==> config.mk <==
export PLATFORM = asap7
export DESIGN_NAME = fns_rx_dec_23
export DESIGN_NICKNAME = d
export VERILOG_FILES = /design/src/rtl/fns_pkg.sv /design/src/rtl/fns_rx_dec_23_ftf_check.sv /design/src/rtl/fns_rx_dec_23.sv
export SDC_FILE = /design/constraint.sdc
export NUM_CORES = 1
export LEC_CHECK = 0
export BUFFER_PORTS_ARGS = -buffer_cell BUFx2_ASAP7_75t_R
export CAP_MARGIN = 40
export CORE_AREA = 1 1 13.4 16.7
export CORNER = BC
export DETAILED_ROUTE_END_ITERATION = 12
export DIE_AREA = 0 0 14.4 17.7
export PLACE_DENSITY = 0.61
export SETUP_SLACK_MARGIN = 30.0
export SLEW_MARGIN = 10
export SYNTH_ARGS = -nofsm -noshare
export SYNTH_HDL_FRONTEND = slang
export SYNTH_SLANG_ARGS = --single-unit
export TNS_END_PERCENT = 1
==> constraint.sdc <==
# times in ps, capacitances in fF
create_clock -name clock -period 580 [get_ports clock]
set_clock_uncertainty 20 [all_clocks]
set_input_delay 87 -clock clock [delete_from_list [all_inputs] [get_ports clock]]
set_output_delay 87 -clock clock [all_outputs]
set_load 5 [all_outputs]
==> src/rtl/fns_pkg.sv <==
// fns_pkg: shared types, defaults and Fibonacci weight function for the FTF receive path
package fns_pkg;
  localparam int NBIT_DEF = 23;
  localparam int FBLEN23 = 17;
  localparam int unsigned FIB_LIMIT = 75025;
  typedef enum logic [1:0] {IDLE = 2'd0, ACCUM = 2'd1, HOLD = 2'd2} state_t;
  // W[k] = F(k+2): 1, 2, 3, 5, ...
  function automatic int unsigned fib_w(input int k);
    int unsigned a, b, t;
    a = 1;
    b = 2;
    for (int i = 0; i < k; i++) begin
      t = a + b;
      a = b;
      b = t;
    end
    return a;
  endfunction
endpackage

==> src/rtl/fns_rx_dec_23_ftf_check.sv <==
// ftf_check: flags a codeword whose odd bits are set without the required even neighbours
// Ports: code (N-bit codeword in), bad (1 when any adjacent pair breaks the rule)
module ftf_check #(
  parameter int N = 23
) (
  input  logic [N-1:0] code,
  output logic         bad
);
  always_comb begin
    bad = 1'b0;
    for (int j = 0; j <= N - 3; j++)
      bad = bad | ((j % 2 == 1) ? (code[j] & ~code[j+1]) : (~code[j] & code[j+1]));
  end
endmodule

==> src/rtl/fns_rx_dec_23.sv <==
// fns_rx_dec_23: serial Fibonacci-weighted decoder for FTF TSV codewords with error counting
// Ports: clock/reset; tsv_in/in_valid/in_ready capture side; data_out/ftf_err/out_valid/out_ready result side; err_count saturating error tally
module fns_rx_dec_23
  import fns_pkg::*;
#(
  parameter int NBIT = NBIT_DEF,
  parameter int DLEN = FBLEN23
) (
  input  logic            clock,
  input  logic            reset,
  input  logic [NBIT-1:0] tsv_in,
  input  logic            in_valid,
  output logic            in_ready,
  output logic [DLEN-1:0] data_out,
  output logic            out_valid,
  input  logic            out_ready,
  output logic            ftf_err,
  output logic [15:0]     err_count
);
  localparam int KW = $clog2(NBIT);
  state_t          state;
  logic [NBIT-1:0] code;
  logic [KW-1:0]   k;
  logic [DLEN-1:0] acc, acc_next;
  logic [DLEN-1:0] w [NBIT];
  logic            fin, rule_bad;
  for (genvar i = 0; i < NBIT; i++) begin : g_w
    assign w[i] = DLEN'(fib_w(i));
  end
  ftf_check #(.N(NBIT)) u_chk (.code(code), .bad(rule_bad));
  assign acc_next  = acc + (code[k] ? w[k] : '0);
  assign in_ready  = state == IDLE;
  assign out_valid = state == HOLD;
  assign data_out  = acc;
  // fin spends one extra ACCUM cycle after bit 0 so the verdict is latched from the final sum
  always_ff @(posedge clock or posedge reset) begin
    if (reset) begin
      state     <= IDLE;
      code      <= '0;
      k         <= KW'(NBIT - 1);
      acc       <= '0;
      fin       <= 1'b0;
      ftf_err   <= 1'b0;
      err_count <= '0;
    end else begin
      unique case (state)
        IDLE: if (in_valid) begin
          code  <= tsv_in;
          acc   <= '0;
          k     <= KW'(NBIT - 1);
          fin   <= 1'b0;
          state <= ACCUM;
        end
        ACCUM: if (fin) begin
          fin     <= 1'b0;
          ftf_err <= rule_bad | (32'(acc) >= FIB_LIMIT);
          state   <= HOLD;
        end else begin
          acc <= acc_next;
          fin <= k == '0;
          k   <= (k == '0) ? k : k - KW'(1);
        end
        HOLD: if (out_ready) begin
          state <= IDLE;
          if (ftf_err && err_count != 16'hFFFF) err_count <= err_count + 16'd1;
        end
        default: state <= IDLE;
      endcase
    end
  end
endmodule

==> results of run 1 <==
worst max-delay path by stage:
stage,startpoint,end,slack (ps),depth (start not counted)
6_report,k[1],data_out[14],77,16
3_5_place_dp,k[1],data_out[14],89,16
4_1_cts,k[1],data_out[14],85,16
2_1_floorplan,k[1],data_out[14],130,17
5_1_grt,k[1],data_out[14],68,16
3_3_place_gp,k[1],data_out[14],95,16
final cells by class:
cell class,instances,area [µm²]
Clock inverter,1,0.0875
Tap cell,114,3.32
Multi-Input combinational cell,392,43.3
Tie cell,65,2.84
Timing Repair Buffer,71,5.83
Sequential cell,65,24.6
Fill cell,983,106
Clock buffer,15,1.72
Inverter,64,2.84
kinds of logic (layout without fill, tap and decap cells):
| logic type | after synthesis | count (layout) |
|---|---|---|
| AO/OA/AOI/OAI | 197 | 197 |
| XOR/XNOR | 39 | 39 |
| adder cells (fa/ha/maj) | 7 | 7 |
| buffers and inverters | 97 | 151 |
| flip-flops | 65 | 65 |
| other | 1 | 65 |
| AND/OR/NAND/NOR | 149 | 149 |
metal layers:
metal | global-route usage | share of wire | vias up
M7 | 0 | 0 | -
M6 | 0 | 0 | 0
M5 | 0.0227 | 0.029 | 0
M4 | 0.0201 | 0.069 | 52
M3 | 0.169 | 0.52 | 276
M2 | 0.175 | 0.38 | 3164
M1 | - | - | 2106
worst register-to-register path, stage delays in order (launching register included):
cell         delay [ps]
DFFASRHQNx1          44
BUFx3                38
NAND2x1              40
NOR2x1               11
OR4x2                41
AOI22x1              33
AND2x2               31
OR3x1                19
FAx1                 27
OA211x2              39
OA21x2               19
OA211x2              27
OAI21x1              19
OA31x2               31
OA21x2               20
XNOR2x1              15
AO32x1               18
registers in the layout, indices dropped and copies added (netlist names):
register,count
code,23
data_out,17
err_count,16
fin,1
ftf_err,1
k,5
state,2
stage by stage:
stage          power [µW]  cells  setup slack, ps
2_1_floorplan        1430    619              130
3_3_place_gp         1540    769             95.5
3_5_place_dp         1550    771             88.8
4_1_cts              1680    787             85.5
5_1_grt              1740    787             68.3
6_report             1690    787             76.8
cells in the final DEF, fill, tap and decap left out, drive strengths merged, types with 8 or more instances in the layout:
master and count:
OA21 53, DFFASRHQN 65, OR4 8, AO32 16, OA211 18, AO21 51, OAI21 19, AND3 22
BUF 86, TIEHI 65, NAND2 30, XNOR2 33, AOI21 12, OR2 8, INV 65, AND2 31
NOR2 9, OR3 30
report_power, final:
group | leakage, µW | internal [µW] | switching [µW]
combinational | 0.0372 | 610 | 609
clock | 0.00141 | 71.4 | 62.4
sequential | 0.00762 | 255 | 76.4
==> out/results.tsv, run 1 <==
stage	metric	value	unit
status	outcome	finished, final reports clean	
finish	Ant. Diodes	0	
synthesis	Seq/Total Area, Yosys	0.335	
timing	fin crit period	503	ps
detailed_routing	Post-DRT Antenna Nets	0	
detailed_routing	M2 WL	632	µm
synthesis	synth cell count leaders	DFFASRHQNx1 (65), INVx1 (63), OA21x2 (53), AO21x1 (51)	
clock_tree	Resize count post-CTS	0	
synthesis	Top FF cell, synth	DFFASRHQNx1	
worst_setup_path	Worst Path Required	595	ps
worst_setup_path	r2r startpoint	k[1]	
job	max-cap violations	0	
clock_tree	# clock sinks	65	
global_route	grt ovf	0	
clock_tree	Max clock buf depth	2	
clock_tree	Skew-Pair Late Insertion Delay	48	ps
floorplan	Initial Utilization	0.386	
clock_tree	CTS clk-pin slew, worst paths	15	ps
worst_setup_path	CP max-delay cell	DFFASRHQNx1	
synthesis	largest family of logic cells by synthesized area	compound AO/OA/AOI/OAI gates	
global_route	first-pass GRT wire length	2630	µm
detailed_routing	wire per inst	2.12	µm
clock_tree	Inserted Clock Buffers	9	
min_path	min-delay src	ftf_err	
worst_setup_path	CP Max Fanout	40	
synthesis	compound-cell area share of the yosys netlist	0.305	
synthesis	top cells by area, synth	DFFASRHQNx1 (34%), OA21x2 (7.4%), XNOR2x2 (6.3%)	
detailed_routing	drc violations	0	
synthesis	Synth top area share	0.335	
clock_tree	setup repair bufs after CTS	0	
worst_setup_path	CP arrival	518	ps
synthesis	Async SR Flop Fraction	1.00	
worst_setup_path	Cell Chain, Critical Path	BUFx3, NAND2x1, NOR2x1, OR4x2, AOI22x1, AND2x2, OR3x1, FAx1, OA211x2, OA21x2, OA211x2, OAI21x1, OA31x2, OA21x2, XNOR2x1, AO32x1	
worst_setup_path	Setup crit start kind	flop	
worst_setup_path	CP Capture Type	flop	
min_path	Hold Path Sink	ftf_err	
power	Leakage	0.0463	µW
clock_tree	H-Tree Depth	3	
timing	worst hold slack	22.2	ps
detailed_routing	wire length on M4	115	µm
finish	final net count	696	
worst_setup_path	Critical R2R Capture	data_out[14]	
detailed_routing	First-pass DRT Iterations	4	
timing	fmax	1990	MHz
timing	Tcrit/Tclk final	0.868	
timing	setup violators final	0	
worst_setup_path	Crit Path Class	flop to flop	
timing	Final Hold Fails	0	
synthesis	XOR/XNOR Fraction of Synth Area	0.0859	
global_route	Total GRT Usage	0.0796	
synthesis	Syn Std Cell Area	73.5	µm²
worst_setup_path	R2R depth	16	
timing	worst slew pin tran	99.1	ps
synthesis	Post-Synthesis Cells	555	
power	Pwr per Cell Area	19900	nW/µm²
clock_tree	CTS root buffer	BUFx4	
floorplan	I/O pins	63	
detailed_routing	vias per std cell	7.11	
synthesis	top-count cell post-synth	DFFASRHQNx1	
timing	setup_tns	0	ps
power	VDD IR max	3480	µV
synthesis	Yosys top cell by area	DFFASRHQNx1	
detailed_routing	via count	5598	
worst_setup_path	CP peak stage delay	44	ps
synthesis	register bit total from synthesis	65	
timing	RSZ-0062 raised after global routing	no	
finish	utilization after layout	0.445	
placed_design	DP HPWL	1260	µm
worst_setup_path	Worst R2R Setup Slack	77	ps
detailed_routing	total wire length	1670	µm
finish	Final Cell Area	84.6	µm²
min_path	Min-Delay Path Class	flop to flop	
clock_tree	Hold-fix buffers, CTS	0	
timing	Slew Viols, Final	0	
worst_setup_path	worst path bufs/invs	1	
clock_tree	CTS tree	done	
synthesis	Adder-Cell Fraction of Synth Area	0.0135	
floorplan	die height	17.7	µm
floorplan	Core Rows	57	
synthesis	synth unique cells	47	
finish	area delta synth->final	15.1	%
placed_design	RePlAce Congestion	0.561	
global_route	vias in the first global route	5222	
placed_design	IO buf count	62	
worst_setup_path	critical path's top delay family	compound AO/OA/AOI/OAI gates	
floorplan	die area	255	µm²
detailed_routing	routed wl M3	870	µm
synthesis	post-synthesis simple-gate area fraction	0.185	
timing	Slew HR	0.690	
synthesis	mean post-synth cell area	0.132	µm²
placed_design	Area after DPL	82.8	µm²
min_path	Hold Crit Depth	1	
floorplan	Core Box Area	190	µm²
finish	share of cells above drive strength 1	0.383	
detailed_routing	DR iter-0 viols	198	
floorplan	Die X	14.4	µm
global_route	largest net degree at the start of global routing	41	
synthesis	Ys Warns	1	
Power figures use the tool's default switching activity.
==> inputs of run 2 (changes only) <==
--- a/config.mk
+++ b/config.mk
@@ -5,12 +5,13 @@
 export SDC_FILE = /design/constraint.sdc
 export NUM_CORES = 1
 export LEC_CHECK = 0
+export ABC_AREA = 1
 export BUFFER_PORTS_ARGS = -buffer_cell BUFx2_ASAP7_75t_R
 export CAP_MARGIN = 40
-export CORE_AREA = 1 1 13.4 16.7
+export CORE_AREA = 1 1 13.7 17.1
 export CORNER = BC
 export DETAILED_ROUTE_END_ITERATION = 12
-export DIE_AREA = 0 0 14.4 17.7
+export DIE_AREA = 0 0 14.7 18.1
 export PLACE_DENSITY = 0.61
 export SETUP_SLACK_MARGIN = 30.0
 export SLEW_MARGIN = 10
==> out/results.tsv, run 2 <==
stage	metric	value	unit
status	outcome	finished, final reports clean	
timing	Slew Viols, Final	0	
timing	worst hold slack	20.4	ps
finish	final net count	777	
detailed_routing	drc violations	0	
floorplan	Core Rows	59	
global_route	first-pass GRT wire length	2540	µm
power	Pwr per Cell Area	18600	nW/µm²
synthesis	register bit total from synthesis	65	
synthesis	synth unique cells	35	
clock_tree	H-Tree Depth	3	
synthesis	top cells by area, synth	DFFASRHQNx1 (32%), NOR2x1 (11%), OAI21x1 (8.6%)	
detailed_routing	Post-DRT Antenna Nets	0	
power	Leakage	0.0475	µW
detailed_routing	vias per std cell	6.30	
synthesis	synth cell count leaders	NOR2x1 (98), INVx1 (94), AO21x1 (70), DFFASRHQNx1 (65), NAND2x1 (65)	
power	share of power burned in combinational logic	0.689	
finish	share of cells above drive strength 1	0.220	
min_path	Min-Delay Path Class	flop to flop	
power	VDD IR max	3180	µV
worst_setup_path	CP Capture Type	flop	
clock_tree	Max clock buf depth	2	
finish	Most flops, register	code	
synthesis	Synth top area share	0.319	
clock_tree	Hold-fix buffers, CTS	0	
synthesis	Seq/Total Area, Yosys	0.319	
global_route	vias in the first global route	5318	
finish	area delta synth->final	14.1	%
synthesis	mean post-synth cell area	0.122	µm²
floorplan	I/O pins	63	
clock_tree	Inserted Clock Buffers	9	
clock_tree	Resize count post-CTS	0	
global_route	grt ovf	0	
timing	Slew HR	0.578	
finish	commonest non-fill, non-tap cell in the layout	NOR2x1	
finish	Ant. Diodes	0	
power	Reg power frac	0.234	
clock_tree	Skew-Pair Late Insertion Delay	49	ps
clock_tree	CTS root buffer	BUFx4	
detailed_routing	via count	5495	
floorplan	Die X	14.7	µm
synthesis	Top FF cell, synth	DFFASRHQNx1	
placed_design	IO buf count	62	
timing	RSZ-0062 raised after global routing	no	
global_route	Total GRT Usage	0.0741	
power	Tot Pwr	1640	µW
timing	worst slew pin tran	135	ps
finish	most frequent cells in the layout	NOR2x1 (98), INVx1 (93), AO21x1 (70)	
detailed_routing	wire per inst	1.78	µm
synthesis	top-count cell post-synth	NOR2x1	
global_route	largest net degree at the start of global routing	49	
clock_tree	# clock sinks	65	
synthesis	Yosys top cell by area	DFFASRHQNx1	
detailed_routing	total wire length	1550	µm
worst_setup_path	Worst Path Required	595	ps
job	max-cap violations	0	
worst_setup_path	Setup crit start kind	flop	
floorplan	die area	266	µm²
power	Sw Ratio	0.522	
worst_setup_path	Crit Path Class	flop to flop	
timing	setup_tns	0	ps
floorplan	die height	18.1	µm
synthesis	Ys Warns	1	
timing	fin crit period	460	ps
clock_tree	CTS tree	done	
timing	Tcrit/Tclk final	0.794	
finish	max reg flops	23	
finish	utilization after layout	0.438	
detailed_routing	First-pass DRT Iterations	4	
placed_design	RePlAce Congestion	0.586	
floorplan	Initial Utilization	0.384	
detailed_routing	DR iter-0 viols	125	
power	Internal Power	783	µW
worst_setup_path	CP Max Fanout	20	
timing	fmax	2170	MHz
synthesis	Post-Synthesis Cells	634	
floorplan	Core Box Area	201	µm²
power	clock power share	0.078	
synthesis	Syn Std Cell Area	77.3	µm²
synthesis	Async SR Flop Fraction	1.00	
worst_setup_path	CP arrival	475	ps
placed_design	DP HPWL	1260	µm
timing	setup violators final	0	
power	NetSw	855	µW
finish	fillers	1078	
timing	Final Hold Fails	0	
clock_tree	CTS clk-pin slew, worst paths	18	ps
clock_tree	setup repair bufs after CTS	0	
## run 2: per-layer routing
metal  up-vias  GRT usage  wire [µm]
M7           -          0          0
M5           0     0.0214         38
M2        3036      0.157        581
M6           0          0          0
M3         217      0.165        852
M4          49     0.0156         81
M1        2193          -          -
## run 2: kinds of logic (layout without fill, tap and decap cells)
group / count (synthesis) / after routing / share of synthesized area
AOI/OAI and AO/OA: 187 / 187 / 0.258
xor gates and xnor gates: 29 / 29 / 0.0602
adders and majority gates: 3 / 3 / 0.00604
buffers and inverters: 124 / 180 / 0.0904
DFF: 65 / 65 / 0.319
other: 1 / 65 / 0.000566
and+or+nand+nor: 225 / 225 / 0.265
## run 2: layout make-up
type | count | area [µm²] | area share
Clock inverter | 6 | 0.802 | 0.00909
Timing Repair Buffer | 66 | 5.34 | 0.0605
Inverter | 98 | 4.43 | 0.0503
Clock buffer | 10 | 1.09 | 0.0124
Multi-Input combinational cell | 444 | 45.6 | 0.517
Tie cell | 65 | 2.84 | 0.0322
Tap cell | 118 | 3.44 | 0.0390
Sequential cell | 65 | 24.6 | 0.279
## run 2: per-stage QoR
step           setup WS, ps  cells  cell area [µm²]
2_1_floorplan           208    698             80.1
3_3_place_gp            134    854             85.7
3_5_place_dp            125    856             86.3
4_1_cts                 122    872             88.2
5_1_grt                98.2    872             88.2
6_report                120    872             88.2
## run 2: worst max-delay path, cell delays in order, from the launching register on
cell and delay, ps:
DFFASRHQNx1 40, BUFx3 32, INVx1 51, NOR2x1 14
INVx1 22, OA21x2 21, AND3x2 22, NOR2x2 30
OAI21x1 25, NOR2x1 14, INVx1 17, FAx1 24
NAND3x1 22, AOI21x1 17, AOI21x1 23, OAI21x1 13
AO21x1 19, OAI21x1 9
## run 2: power by group through the flow
stage	registers (µW)	clock network [µW]	logic [µW]
global placement	389	0	1120
detailed placement	388	0	1130
floorplan	347	0	1060
CTS	383	130	1130
global route	389	135	1180
finish	383	127	1130
## run 2: worst paths after layout
path / start / endpoint / slack [ps] / cells after the start
min reg2reg: err_count[14] / err_count[14] / 20 / 1
max in group asynchronous: reset / k[2] / 448 / 4
max: k[0] / data_out[10] / 120 / 17
min in group asynchronous: reset / err_count[8] / 22 / 2
max reg2reg: k[0] / data_out[10] / 120 / 17
min: err_count[14] / err_count[14] / 20 / 1
